[config.mk]
export PLATFORM = ihp-sg13g2
export DESIGN_NAME = multicycle_ctrl_flat
export DESIGN_NICKNAME = d
export VERILOG_FILES = /design/src/rtl/cpu_ctrl_pkg.sv /design/src/rtl/multicycle_ctrl_if.sv /design/src/rtl/mc_wait_timer.sv /design/src/rtl/multicycle_ctrl.sv /design/src/flat_wrapper.sv
export SDC_FILE = /design/constraint.sdc
export NUM_CORES = 1
export LEC_CHECK = 0
export BUFFER_PORTS_ARGS = -buffer_cell sg13g2_buf_2
export CORE_AREA = 18 18 81 84
export DETAILED_ROUTE_END_ITERATION = 10
export DIE_AREA = 0 0 99 102
export GPL_ROUTABILITY_DRIVEN = 0
export PLACE_DENSITY_LB_ADDON = 0.08
export SYNTH_ARGS = -nofsm -noshare
export SYNTH_HDL_FRONTEND = slang
export SYNTH_HIERARCHICAL = 1
export SYNTH_SLANG_ARGS = --single-unit
[constraint.sdc]
create_clock -name clk -period 2 [get_ports clk]
set_input_delay 0.4 -clock clk [delete_from_list [all_inputs] [get_ports clk]]
set_output_delay 0.4 -clock clk [all_outputs]
set_load 0.01 [all_outputs]
[src/rtl/cpu_ctrl_pkg.sv]
// Shared definitions for the multi-cycle CPU controller: opcode set, ALU
// operation codes, PC source selects, sequencer state encoding and small
// opcode classification helpers.
package cpu_ctrl_pkg;

   localparam int unsigned OP_W  = 4;
   localparam int unsigned ALU_W = 3;
   localparam int unsigned PCS_W = 2;

   localparam logic [OP_W-1:0] OP_JAL  = 4'b0000;
   localparam logic [OP_W-1:0] OP_JALR = 4'b0001;
   localparam logic [OP_W-1:0] OP_BEQ  = 4'b0010;
   localparam logic [OP_W-1:0] OP_BLE  = 4'b0011;
   localparam logic [OP_W-1:0] OP_LB   = 4'b0100;
   localparam logic [OP_W-1:0] OP_LW   = 4'b0101;
   localparam logic [OP_W-1:0] OP_SB   = 4'b0110;
   localparam logic [OP_W-1:0] OP_SW   = 4'b0111;
   localparam logic [OP_W-1:0] OP_ADD  = 4'b1000;
   localparam logic [OP_W-1:0] OP_SUB  = 4'b1001;
   localparam logic [OP_W-1:0] OP_AND  = 4'b1010;
   localparam logic [OP_W-1:0] OP_OR   = 4'b1011;
   localparam logic [OP_W-1:0] OP_ADDI = 4'b1100;
   localparam logic [OP_W-1:0] OP_SUBI = 4'b1101;
   localparam logic [OP_W-1:0] OP_ANDI = 4'b1110;
   localparam logic [OP_W-1:0] OP_ORI  = 4'b1111;

   localparam logic [ALU_W-1:0] ALU_ADD = 3'd0;
   localparam logic [ALU_W-1:0] ALU_SUB = 3'd1;
   localparam logic [ALU_W-1:0] ALU_AND = 3'd2;
   localparam logic [ALU_W-1:0] ALU_OR  = 3'd3;
   localparam logic [ALU_W-1:0] ALU_BEQ = 3'd4;
   localparam logic [ALU_W-1:0] ALU_BLE = 3'd5;

   localparam logic [PCS_W-1:0] PC_INC = 2'd0;  // PC+2
   localparam logic [PCS_W-1:0] PC_REL = 2'd1;  // PC+imm
   localparam logic [PCS_W-1:0] PC_REG = 2'd2;  // rs1+imm

   typedef enum logic [2:0] {
      ST_FETCH  = 3'd0,
      ST_DECODE = 3'd1,
      ST_EXEC   = 3'd2,
      ST_MEM    = 3'd3,
      ST_WB     = 3'd4,
      ST_HALT   = 3'd5
   } state_t;

   function automatic logic is_branch(input logic [OP_W-1:0] op);
      return op[3:1] == 3'b001;
   endfunction

   function automatic logic is_mem(input logic [OP_W-1:0] op);
      return op[3:2] == 2'b01;
   endfunction

   function automatic logic is_store(input logic [OP_W-1:0] op);
      return is_mem(op) && op[1];
   endfunction

   function automatic logic is_load(input logic [OP_W-1:0] op);
      return is_mem(op) && !op[1];
   endfunction

   // lw/sw move a halfword, lb/sb a byte
   function automatic logic is_half(input logic [OP_W-1:0] op);
      return op[0];
   endfunction

   // Register and immediate ALU ops share the low two opcode bits
   function automatic logic [ALU_W-1:0] alu_of(input logic [OP_W-1:0] op);
      case (op[1:0])
         2'd0:    return ALU_ADD;
         2'd1:    return ALU_SUB;
         2'd2:    return ALU_AND;
         default: return ALU_OR;
      endcase
   endfunction

endpackage

[src/rtl/multicycle_ctrl_if.sv]
// Controller <-> datapath/memory signal bundle.
// master: the controller (drives strobes/selects, receives op/zero/readies)
// slave : the datapath and memories side
interface multicycle_ctrl_if;
   import cpu_ctrl_pkg::*;

   logic [OP_W-1:0]  op;
   logic             zero;
   logic             imem_ready;
   logic             dmem_ready;
   logic             imem_req;
   logic             dmem_req;
   logic             ir_we;
   logic             pc_we;
   logic [PCS_W-1:0] PCsrc;
   logic [ALU_W-1:0] ALUOp;
   logic             alucsrc;
   logic             wmem;
   logic             memc;
   logic             m2reg;
   logic             wreg;
   logic             jal;
   logic             instr_done;
   logic             halted;
   logic             err;

   modport master (
      input  op, zero, imem_ready, dmem_ready,
      output imem_req, dmem_req, ir_we, pc_we, PCsrc, ALUOp, alucsrc,
             wmem, memc, m2reg, wreg, jal, instr_done, halted, err
   );

   modport slave (
      output op, zero, imem_ready, dmem_ready,
      input  imem_req, dmem_req, ir_we, pc_we, PCsrc, ALUOp, alucsrc,
             wmem, memc, m2reg, wreg, jal, instr_done, halted, err
   );

endinterface

[src/rtl/mc_wait_timer.sv]
// Memory wait counter shared by the fetch and data-memory phases.
// clear  : zero the count (state transition)
// enable : count one wait cycle, saturating at LIMIT
// count  : current wait cycles
// expired: count has reached LIMIT
module mc_wait_timer #(
   parameter int unsigned LIMIT = 15,
   parameter int unsigned CNT_W = 8
) (
   input  logic             clk,
   input  logic             rst,
   input  logic             clear,
   input  logic             enable,
   output logic [CNT_W-1:0] count,
   output logic             expired
);

   assign expired = (count == CNT_W'(LIMIT));

   // Saturating wait counter
   always_ff @(posedge clk or posedge rst) begin
      if (rst)
         count <= '0;
      else if (clear)
         count <= '0;
      else if (enable && !expired)
         count <= count + CNT_W'(1);
   end

endmodule

[src/rtl/multicycle_ctrl.sv]
// Multi-cycle sequencer for the 16-bit CPU: FETCH/DECODE/EXEC/MEM/WB with
// stalling memory handshakes and a sticky timeout halt.
// clk, rst : clock, asynchronous active-high reset
// bus      : master side of multicycle_ctrl_if (op/zero/readies in,
//            datapath strobes/selects, instr_done, halted, err out)
module multicycle_ctrl
   import cpu_ctrl_pkg::*;
#(
   parameter int unsigned TIMEOUT = 15,
   parameter int unsigned CNT_W   = 8
) (
   input  logic              clk,
   input  logic              rst,
   multicycle_ctrl_if.master bus
);

   state_t          state, state_next;
   logic [OP_W-1:0] op_q;
   logic            err_q;
   logic            wait_clr, wait_en, wait_exp;
   logic [CNT_W-1:0] wait_cnt;

   mc_wait_timer #(.LIMIT(TIMEOUT), .CNT_W(CNT_W)) u_timer (
      .clk     (clk),
      .rst     (rst),
      .clear   (wait_clr),
      .enable  (wait_en),
      .count   (wait_cnt),
      .expired (wait_exp)
   );

   always_comb assert (wait_cnt <= CNT_W'(TIMEOUT));

   // State register
   always_ff @(posedge clk or posedge rst) begin
      if (rst) state <= ST_FETCH;
      else     state <= state_next;
   end

   // Opcode latch and sticky timeout flag
   always_ff @(posedge clk or posedge rst) begin
      if (rst) begin
         op_q  <= '0;
         err_q <= 1'b0;
      end else begin
         if (state == ST_DECODE) op_q <= bus.op;
         if (state_next == ST_HALT) err_q <= 1'b1;
      end
   end

   // Wait counting only while stalled on the memory owned by this phase
   always_comb begin
      wait_en  = ((state == ST_FETCH) && !bus.imem_ready) ||
                 ((state == ST_MEM)   && !bus.dmem_ready);
      wait_clr = (state_next != state);
   end

   // Next-state logic; a ready in the expiry cycle still wins
   always_comb begin
      state_next = state;
      case (state)
         ST_FETCH:  if (bus.imem_ready) state_next = ST_DECODE;
                    else if (wait_exp)  state_next = ST_HALT;
         ST_DECODE: state_next = ST_EXEC;
         ST_EXEC:   if (is_branch(op_q))   state_next = ST_FETCH;
                    else if (is_mem(op_q)) state_next = ST_MEM;
                    else                   state_next = ST_WB;
         ST_MEM:    if (bus.dmem_ready) state_next = is_store(op_q) ? ST_FETCH : ST_WB;
                    else if (wait_exp)  state_next = ST_HALT;
         ST_WB:     state_next = ST_FETCH;
         ST_HALT:   state_next = ST_HALT;
         default:   state_next = ST_FETCH;
      endcase
   end

   // Output decode; everything forced low while in reset
   always_comb begin
      bus.imem_req   = 1'b0;
      bus.dmem_req   = 1'b0;
      bus.ir_we      = 1'b0;
      bus.pc_we      = 1'b0;
      bus.PCsrc      = PC_INC;
      bus.ALUOp      = ALU_ADD;
      bus.alucsrc    = 1'b0;
      bus.wmem       = 1'b0;
      bus.memc       = 1'b0;
      bus.m2reg      = 1'b0;
      bus.wreg       = 1'b0;
      bus.jal        = 1'b0;
      bus.instr_done = 1'b0;
      bus.halted     = 1'b0;
      bus.err        = err_q;
      if (!rst) begin
         case (state)
            ST_FETCH: begin
               bus.imem_req = 1'b1;
               bus.ir_we    = bus.imem_ready;
            end
            ST_EXEC: begin
               case (op_q)
                  OP_ADD, OP_SUB, OP_AND, OP_OR:
                     bus.ALUOp = alu_of(op_q);
                  OP_ADDI, OP_SUBI, OP_ANDI, OP_ORI: begin
                     bus.ALUOp   = alu_of(op_q);
                     bus.alucsrc = 1'b1;
                  end
                  OP_LB, OP_LW, OP_SB, OP_SW:
                     bus.alucsrc = 1'b1;
                  OP_BEQ, OP_BLE: begin
                     bus.ALUOp      = (op_q == OP_BEQ) ? ALU_BEQ : ALU_BLE;
                     bus.pc_we      = 1'b1;
                     bus.PCsrc      = bus.zero ? PC_INC : PC_REL;
                     bus.instr_done = 1'b1;
                  end
                  OP_JAL:  bus.ALUOp = ALU_ADD;
                  OP_JALR: bus.alucsrc = 1'b1;
                  default: ;
               endcase
            end
            ST_MEM: begin
               bus.dmem_req = 1'b1;
               bus.alucsrc  = 1'b1;
               bus.wmem     = is_store(op_q);
               bus.memc     = is_half(op_q);
               if (bus.dmem_ready && is_store(op_q)) begin
                  bus.pc_we      = 1'b1;
                  bus.instr_done = 1'b1;
               end
            end
            ST_WB: begin
               bus.wreg       = 1'b1;
               bus.pc_we      = 1'b1;
               bus.instr_done = 1'b1;
               if (is_load(op_q)) begin
                  bus.m2reg = 1'b1;
                  bus.memc  = is_half(op_q);
               end
               if (op_q == OP_JAL) begin
                  bus.jal   = 1'b1;
                  bus.PCsrc = PC_REL;
               end
               if (op_q == OP_JALR) begin
                  bus.jal     = 1'b1;
                  bus.PCsrc   = PC_REG;
                  bus.alucsrc = 1'b1;
               end
            end
            ST_HALT: begin
               bus.halted = 1'b1;
               bus.err    = 1'b1;
            end
            default: ;
         endcase
      end
   end

endmodule

[src/flat_wrapper.sv]
// flat-port wrapper written by rule: the top's interface ports become plain ports
module multicycle_ctrl_flat import cpu_ctrl_pkg::*;
#(
   parameter int unsigned TIMEOUT = 15,
   parameter int unsigned CNT_W   = 8
)
  (clk, rst, bus_op, bus_zero, bus_imem_ready, bus_dmem_ready, bus_imem_req, bus_dmem_req, bus_ir_we, bus_pc_we, bus_PCsrc, bus_ALUOp, bus_alucsrc, bus_wmem, bus_memc, bus_m2reg, bus_wreg, bus_jal, bus_instr_done, bus_halted, bus_err);
  multicycle_ctrl_if bus_i ();
  input  logic clk;
  input  logic rst;
  input wire logic [$bits(bus_i.op)-1:0] bus_op;
  input wire logic [$bits(bus_i.zero)-1:0] bus_zero;
  input wire logic [$bits(bus_i.imem_ready)-1:0] bus_imem_ready;
  input wire logic [$bits(bus_i.dmem_ready)-1:0] bus_dmem_ready;
  output wire logic [$bits(bus_i.imem_req)-1:0] bus_imem_req;
  output wire logic [$bits(bus_i.dmem_req)-1:0] bus_dmem_req;
  output wire logic [$bits(bus_i.ir_we)-1:0] bus_ir_we;
  output wire logic [$bits(bus_i.pc_we)-1:0] bus_pc_we;
  output wire logic [$bits(bus_i.PCsrc)-1:0] bus_PCsrc;
  output wire logic [$bits(bus_i.ALUOp)-1:0] bus_ALUOp;
  output wire logic [$bits(bus_i.alucsrc)-1:0] bus_alucsrc;
  output wire logic [$bits(bus_i.wmem)-1:0] bus_wmem;
  output wire logic [$bits(bus_i.memc)-1:0] bus_memc;
  output wire logic [$bits(bus_i.m2reg)-1:0] bus_m2reg;
  output wire logic [$bits(bus_i.wreg)-1:0] bus_wreg;
  output wire logic [$bits(bus_i.jal)-1:0] bus_jal;
  output wire logic [$bits(bus_i.instr_done)-1:0] bus_instr_done;
  output wire logic [$bits(bus_i.halted)-1:0] bus_halted;
  output wire logic [$bits(bus_i.err)-1:0] bus_err;
  assign bus_i.op = bus_op;
  assign bus_i.zero = bus_zero;
  assign bus_i.imem_ready = bus_imem_ready;
  assign bus_i.dmem_ready = bus_dmem_ready;
  assign bus_imem_req = bus_i.imem_req;
  assign bus_dmem_req = bus_i.dmem_req;
  assign bus_ir_we = bus_i.ir_we;
  assign bus_pc_we = bus_i.pc_we;
  assign bus_PCsrc = bus_i.PCsrc;
  assign bus_ALUOp = bus_i.ALUOp;
  assign bus_alucsrc = bus_i.alucsrc;
  assign bus_wmem = bus_i.wmem;
  assign bus_memc = bus_i.memc;
  assign bus_m2reg = bus_i.m2reg;
  assign bus_wreg = bus_i.wreg;
  assign bus_jal = bus_i.jal;
  assign bus_instr_done = bus_i.instr_done;
  assign bus_halted = bus_i.halted;
  assign bus_err = bus_i.err;
  multicycle_ctrl #(.TIMEOUT(TIMEOUT), .CNT_W(CNT_W)) u_core (.clk(clk), .rst(rst), .bus(bus_i));
endmodule
==> results.yml, run 1 <==
timing:
  slew_violations: 0
  hold_ws_ns: 0.301
  finalCritPeriodShare_pct: 85.9
  max_slew_margin_pct: 86.7
  skew_ns: 0.00779
  rsz0062_at_grt: "false"
  drv_fanout: 0
  final_hold_viol_count: 0
  post-route-min-period_ns: 1.72
  tightest_slew_ns: 0.333
  finalSetupTns_ns: 0
  max_freq_mhz: 582
  setup_viol: 0
synthesis:
  ys_warn_count: 5
  syn_avg_cell_area_um2: 14.0
  synth_cell_types: 29
  postSynthCellCount: 142
  synth-seq-area-share_pct: 39.5
  ys_ff_latch: 16
  syn-num-nets: 151
  syn_area_um2: 1990
cells_and_area:
  final_cell_mix: "32 x buf_2, 16 x dfrbpq_1, 14 x inv_1"
  final_common_cell: "buf_2"
  fin_nets: 183
  syn_to_final_growth_pct: 12.1
  n_antenna_cell: 0
  final_layout_size_suffix_gt1_share_pct: 21.5
floorplanning:
  die_w_um: 99
  fp-row-count: 17
  boundaryPins: 27
  core_area_um2: 4010
  taps: 0
  initial_core_util_pct: 49.5
  die_h_um: 102
  die_area_um2: 10100
routing:
  wl_metal3_mm: 1.59
  routed_wl_mm: 3.91
  metal2Wirelength_mm: 2.28
  dr_total_vias: 1059
  vias_per_cell: 6.16
  firstDrtPassIters: 4
  metal4_length_um: 35
  ant_nets: 0
  drc: 0
  drt_iter0_markers: 92
  wire_per_inst_um: 22.7
hold_path:
  hp-start: "u_core/err_q"
  hold_path_class: "reg -> reg"
  min_path_cells: 2
  whs_endpoint: "u_core/err_q"
critical_path:
  rr_startpoint: "u_core/u_timer/count[5]"
  reg2reg_depth: 8
  critPathKind: "reg -> out"
  cpMaxStageDelayCell: "dfrbpq_1"
  cp_cell_sequence: "buf_1 > nand3b_1 > nor4_2 > nor2b_1 > a21o_1 > buf_2"
  path_buf_inv: 2
  r2r_end: "u_core/u_timer/count[0]"
  critPathLaunchType: "flop"
  critPathTopFamily: "simple AND/OR/NAND/NOR gates"
  max_stage_delay_ns: 0.26
  worstPathMaxFanout: 8
  reg2reg_slack_ns: 0.54
  cp_data_arrival_time_ns: 1.32
  crit_path_end_kind: "output port"
  cp_data_required_time_ns: 1.60
grt:
  grt_max_degree: 9
  grt_pass1_wl_mm: 6.52
  grt_antenna_before_repair: 0
  first_global_vias: 1062
  overflow: 0
  track_usage_pct: 5.90
clock_tree:
  clk_pin_slew_ns: 0.05
  cts.sinks: 16
  clk_latency_ns: 0.19
  cts.path.max_buffers: 2
  cts_resized: 0
  cts_buffers: 5
  hold_buffers: 0
  cts_tree: "done"
  cts_setup_buffers: 0
  clock-root-buffer: "buf_2"
  cts_max_level: 2
job:
  cap_violations: 0
place:
  dpl.hpwl_mm: 3.06
  place.port_buffers: 26
pwr:
  p_leak_uw: 0.121
  p_per_area_nw_per_um2: 486
  ir_drop_mv: 2.72
outcome:
  outcome: "finished clean"
-- stage by stage --
step	worst slack (ns)	std cells	area, µm²	power (µW)	utilization, %
floorplan	0.588	142	1990	883	-
global placement	0.426	167	2180	960	54.4
detailed placement	0.388	167	2180	966	54.4
CTS	0.280	172	2230	1080	55.5
global route	0.117	172	2230	1150	55.5
finish	0.282	172	2230	1080	55.5
-- cell type report --
type | instances | area [µm²]
Clock buffer | 5 | 45.4
Fill cell | 235 | 1780
Inverter | 14 | 76.2
Multi-Input combinational cell | 105 | 1040
Sequential cell | 16 | 784
Timing Repair Buffer | 32 | 281
-- per-layer routing --
layer | global-route usage [%] | part of all wire [%] | vias to the layer above
Metal5 | 0 | 0 | -
Metal4 | 0 | 0.90 | 0
Metal3 | 8.70 | 41 | 12
Metal2 | 15.6 | 58 | 485
Metal1 | - | - | 562
-- worst max path at each step --
| stage | from | to | slack, ns | depth (start not counted) |
|---|---|---|---|---|
| after floorplan | rst | bus_pc_we | 0.59 | 5 |
| after global placement | bus_dmem_ready | u_core/u_timer/count[4] | 0.43 | 6 |
| after global routing | u_core/state[1] | bus_PCsrc[0] | 0.12 | 6 |
| final | u_core/state[1] | bus_PCsrc[0] | 0.28 | 6 |
| after detailed placement | bus_dmem_ready | u_core/u_timer/count[4] | 0.39 | 6 |
| after CTS | u_core/state[1] | bus_PCsrc[0] | 0.28 | 6 |
-- logic make-up (layout without fill, tap and decap cells) --
group | count (synthesis) | after routing | synth area share, %
AO/OA/AOI/OAI | 32 | 32 | 15.4
AND/OR/NAND/NOR | 71 | 71 | 35.1
multiplexers | 2 | 2 | 1.83
buffers and inverters | 21 | 51 | 8.22
flip-flops | 16 | 16 | 39.5
-- Yosys cell counts --
library cell  count  share of area (%)
dfrbpq_1         16                 39
inv_1            14                3.8
a21oi_1          13                5.9
o21ai_1          13                5.9
nor2_1           10                3.7
nor2b_1          10                4.6
nor3_1            9                4.1
nand2_1           7                2.6
nand2b_1          6                2.7
nand3_1           5                2.3
a22oi_1           4                2.2
and2_1            4                1.8
or2_1             4                1.8
buf_2             3                1.4
nand3b_1          3                1.9
nor4_2            3                3.3
or3_1             3                1.9
buf_4             2                1.5
mux2_1            2                1.8
nand4_1           2                1.1
a21o_1            1               0.64
a221oi_1          1               0.73
and3_1            1               0.64
buf_1             1               0.37
buf_8             1                1.2
nor2_2            1               0.55
nor3_2            1               0.82
nor4_1            1               0.55
or4_1             1               0.73
-- sequential cells by signal, indices dropped and copies added (netlist names) --
signal	count
u_core/state	3
u_core/u_timer/count	8
u_core/op_q	4
u_core/err_q	1
-- tightest hold or removal path: cells and delay by family, from the launching register on --
| family | cells | cell delay [ns] |
|---|---|---|
| flops | 1 | 0.19 |
| buf+inv | 1 | 0.04 |
| compound gates | 1 | 0.04 |
-- report_power, final --
group | internal (µW) | switching, µW
Sequential | 529 | 71.0
Clock | 49.3 | 67.8
Combinational | 149 | 214
Total | 728 | 353
(Power assumes the default switching activity.)
==> run 2: changes to the inputs <==
==> constraint.sdc (replaced) <==
create_clock -name clk -period 1.8 [get_ports clk]
set_input_delay 0.36 -clock clk [delete_from_list [all_inputs] [get_ports clk]]
set_output_delay 0.36 -clock clk [all_outputs]
set_load 0.01 [all_outputs]
==> results.yml, run 2 (synthesized netlist as in run 1, its figures left out) <==
clock_tree:
  clk_pin_slew_ns: 0.04
  cts_max_level: 2
  clock-root-buffer: "buf_2"
  cts_setup_buffers: 0
  cts_tree: "done"
  cts.sinks: 16
  cts.path.max_buffers: 2
  cts_resized: 0
  hold_buffers: 0
  cts_buffers: 5
  clk_latency_ns: 0.19
timing:
  max_slew_margin_pct: 87.2
  final_hold_viol_count: 0
  rsz0062_at_grt: "false"
  skew_ns: 0.00394
  tightest_slew_ns: 0.321
  post-route-min-period_ns: 1.62
  finalCritPeriodShare_pct: 89.8
  drv_fanout: 0
  max_freq_mhz: 619
  slew_violations: 0
  setup_viol: 0
  finalSetupTns_ns: 0
critical_path:
  crit_path_end_kind: "output port"
  worstSetupStartpoint: "u_core/state[0]"
  cp_data_arrival_time_ns: 1.26
  worstPathMaxFanout: 8
  cp_data_required_time_ns: 1.44
  critPathLaunchType: "flop"
  rr_startpoint: "u_core/u_timer/count[5]"
  critPathKind: "reg -> out"
cells_and_area:
  final_layout_size_suffix_gt1_share_pct: 20.8
  fin_nets: 184
  regMostFlops: "u_core/u_timer/count"
  fillCellCount: 224
  largest_registers: "u_core/u_timer/count x8, u_core/op_q x4, u_core/state x3"
  final_common_cell: "buf_2"
  largest_register_ffs: 8
  syn_to_final_growth_pct: 12.3
  fin_util_pct: 55.7
  n_antenna_cell: 0
  final_cell_mix: "31 x buf_2, 16 x dfrbpq_1, 14 x inv_1"
routing:
  routed_wl_mm: 3.78
  drt_iter0_markers: 83
  vias_per_cell: 6.08
  dr_total_vias: 1051
  ant_nets: 0
  drc: 0
  wire_per_inst_um: 21.8
  firstDrtPassIters: 4
pwr:
  p_int_uw: 809
  power_frac_clock_pct: 10.5
  p_per_area_nw_per_um2: 536
  sequentialPowerShare_pct: 55.9
  p_comb_share_pct: 33.6
  p_sw_uw: 387
  ir_drop_mv: 4.41
  p_leak_uw: 0.122
  netSwitchingFraction_pct: 32.4
floorplanning:
  core_area_um2: 4010
  fp-row-count: 17
  initial_core_util_pct: 49.5
  taps: 0
  die_h_um: 102
  boundaryPins: 27
  die_w_um: 99
  die_area_um2: 10100
grt:
  grt_pass1_wl_mm: 5.90
  grt_antenna_before_repair: 0
  track_usage_pct: 5.49
  overflow: 0
  grt_max_degree: 9
  first_global_vias: 976
place:
  place.port_buffers: 26
  dpl.hpwl_mm: 3.00
hold_path:
  hp-start: "u_core/err_q"
  hold_path_class: "reg -> reg"
outcome:
  outcome: "finished clean"
job:
  cap_violations: 0
run 2: layout make-up:
cell class	instances	area, µm²	share of cell area [%]
multi-input cells	105	1040	46.6
repair buffers	33	287	12.8
inverters	14	76.2	3.41
clock buffers	5	45.4	2.03
flip-flops and latches	16	784	35.1
run 2: path summary, 6_finish.rpt:
kind                       depth (start not counted)                      end  slack [ns]
min in group asynchronous                          3           u_core/op_q[2]        0.66
min reg2reg                                        2             u_core/err_q        0.28
min                                                2             u_core/err_q        0.28
max reg2reg                                        8  u_core/u_timer/count[0]        0.32
max                                                6             bus_PCsrc[0]        0.18
max in group asynchronous                          3  u_core/u_timer/count[7]        1.05
run 2: power groups by stage:
stage               clock network [µW]  registers [µW]  logic, µW
floorplan                            0             639        342
finish                             126             669        402
global route                       146             679        446
global placement                     0             675        394
detailed placement                   0             675        398
CTS                                131             668        399
run 2: routing by layer:
| metal | GRT usage [%] | wire length, µm |
|---|---|---|
| Metal2 | 14.2 | 2140 |
| Metal3 | 8.36 | 1550 |
| Metal4 | 0 | 90 |
| Metal5 | 0 | 0 |
run 2: through the flow:
stage | hold WS [ns] | setup slack, ns | power [µW] | std cells | cell area [µm²]
after floorplan | 0.258 | 0.468 | 981 | 142 | 1990
after global placement | 0.270 | 0.272 | 1070 | 168 | 2190
after detailed placement | 0.273 | 0.247 | 1070 | 168 | 2190
after CTS | 0.285 | 0.173 | 1200 | 173 | 2230
after global routing | 0.299 | 0.0640 | 1270 | 173 | 2230
final | 0.281 | 0.184 | 1200 | 173 | 2230
run 2: worst max-delay path: stages (launching register included):
cell	delay, ns
dfrbpq_1	0.24
buf_1	0.14
or2_1	0.21
nor4_2	0.19
nor2b_1	0.14
a21o_1	0.07
buf_2	0.08
==> run 3: changes to the inputs <==
==> constraint.sdc (replaced) <==
create_clock -name clk -period 1.69 [get_ports clk]
set_input_delay 0.338 -clock clk [delete_from_list [all_inputs] [get_ports clk]]
set_output_delay 0.338 -clock clk [all_outputs]
set_load 0.01 [all_outputs]
==> results.yml, run 3 (synthesized netlist as in run 1, its figures left out) <==
timing:
  finalCritPeriodShare_pct: 90.7
  max_freq_mhz: 652
  max_slew_margin_pct: 86.6
  skew_ns: 0.00528
  drv_fanout: 0
  post-route-min-period_ns: 1.53
  setup_slack_ns: 0.157
  tightest_slew_ns: 0.336
  slew_violations: 0
  final_hold_viol_count: 0
  finalSetupTns_ns: 0
  setup_viol: 0
  rsz0062_at_grt: "false"
pwr:
  p_sw_uw: 416
  p_int_uw: 868
  p_per_area_nw_per_um2: 570
  netSwitchingFraction_pct: 32.4
  power_frac_clock_pct: 10.5
  fin_total_pwr_uw: 1280
  p_leak_uw: 0.116
  ir_drop_mv: 7.07
  p_comb_share_pct: 34.4
  sequentialPowerShare_pct: 55.2
clock_tree:
  cts_resized: 0
  cts_setup_buffers: 0
  clk_pin_slew_ns: 0.04
  cts_max_level: 2
  cts_buffers: 5
  cts_tree: "done"
  cts.sinks: 16
  cts.path.max_buffers: 2
  hold_buffers: 0
  clk_latency_ns: 0.18
  clock-root-buffer: "buf_2"
cells_and_area:
  largest_register_ffs: 8
  final_cell_mix: "31 x buf_2, 16 x dfrbpq_1, 14 x inv_1"
  syn_to_final_growth_pct: 13.4
  final_common_cell: "buf_2"
  fin_nets: 187
  final_layout_size_suffix_gt1_share_pct: 20.5
  fillCellCount: 238
  final_cell_area_um2: 2250
  regMostFlops: "u_core/u_timer/count"
  n_antenna_cell: 0
  largest_registers: "u_core/u_timer/count x8, u_core/op_q x4, u_core/state x3"
  fin_util_pct: 56.2
grt:
  first_global_vias: 1042
  grt_pass1_wl_mm: 6.13
  grt_max_degree: 9
  overflow: 0
  track_usage_pct: 5.62
  grt_antenna_before_repair: 0
place:
  place.port_buffers: 26
  place_area_um2: 2210
  dp_slack_ns: 0.264
  dpl.hpwl_mm: 3.04
critical_path:
  rr_startpoint: "u_core/u_timer/count[5]"
  cpMaxStageDelayCell: "dfrbpq_1"
  critPathTopFamily: "simple AND/OR/NAND/NOR gates"
  critPathKind: "reg -> out"
  r2r_end: "u_core/u_timer/count[7]"
  critPathLaunchType: "flop"
  cp_cell_sequence: "buf_1 > or2_1 > nor4_2 > nor2b_1 > a21o_1 > buf_2"
  worstSetupStartpoint: "u_core/state[0]"
  crit_path_end_kind: "output port"
  cp_data_arrival_time_ns: 1.20
  cp_data_required_time_ns: 1.35
  worstPathMaxFanout: 7
  max_stage_delay_ns: 0.22
  reg2reg_slack_ns: 0.26
  endpoint: "bus_PCsrc[0]"
  path_buf_inv: 2
  reg2reg_depth: 7
  cp.depth: 6
routing:
  ant_nets: 0
  vias_per_cell: 6.07
  routed_wl_mm: 3.85
  wire_per_inst_um: 21.9
  drt_iter0_markers: 88
  firstDrtPassIters: 4
  dr_total_vias: 1068
  drc: 0
floorplanning:
  boundaryPins: 27
  die_w_um: 99
  core_area_um2: 4010
  die_area_um2: 10100
  die_h_um: 102
  initial_core_util_pct: 49.5
  fp-row-count: 17
  taps: 0
outcome:
  outcome: "finished clean"
hold_path:
  hold_path_class: "reg -> reg"
job:
  cap_violations: 0
[run 3: cell types whose count changed in the layout (fill, tap and decap cells not counted), sizes merged]
cell and change:
buf +3
[run 3: power by group through the flow]
stage	sequential (µW)	clock (µW)	combinational, µW
after floorplan	681	0	364
after global placement	715	0	431
after detailed placement	715	0	438
after CTS	708	138	439
after global routing	721	154	487
final	709	134	441
[run 3: worst min-delay path by stage]
stage | from | end | slack (ns) | depth (start not counted)
2_1_floorplan | u_core/err_q | u_core/err_q | 0.26 | 2
3_3_place_gp | u_core/err_q | u_core/err_q | 0.27 | 2
3_5_place_dp | u_core/err_q | u_core/err_q | 0.27 | 2
4_1_cts | u_core/err_q | u_core/err_q | 0.29 | 2
5_1_grt | bus_op[3] | u_core/op_q[3] | 0.30 | 3
6_report | u_core/err_q | u_core/err_q | 0.28 | 2
[run 3: final cells by class]
class                      count  area (µm²)  area share (%)
multi-input combinational    105        1040            46.1
inverter                      14        76.2            3.38
timing repair buffer          36         308            13.7
sequential                    16         784            34.8
clock buffer                   5        45.4            2.01
[run 3: per-layer routing]
| metal | global-route usage [%] | wire [µm] |
|---|---|---|
| Metal2 | 14.4 | 2180 |
| Metal3 | 8.62 | 1600 |
| Metal4 | 0 | 74 |
| Metal5 | 0 | 0 |
[run 3: metrics by stage]
step / hold WS [ns] / cells
2_1_floorplan: 0.258 / 142
5_1_grt: 0.295 / 176
3_5_place_dp: 0.274 / 171
6_report: 0.281 / 176
3_3_place_gp: 0.270 / 171
4_1_cts: 0.286 / 176
[run 3: tightest hold or removal path: stages, from the launching register on]
cell and delay [ns]:
dfrbpq_1 0.18, inv_1 0.03, o21ai_1 0.04
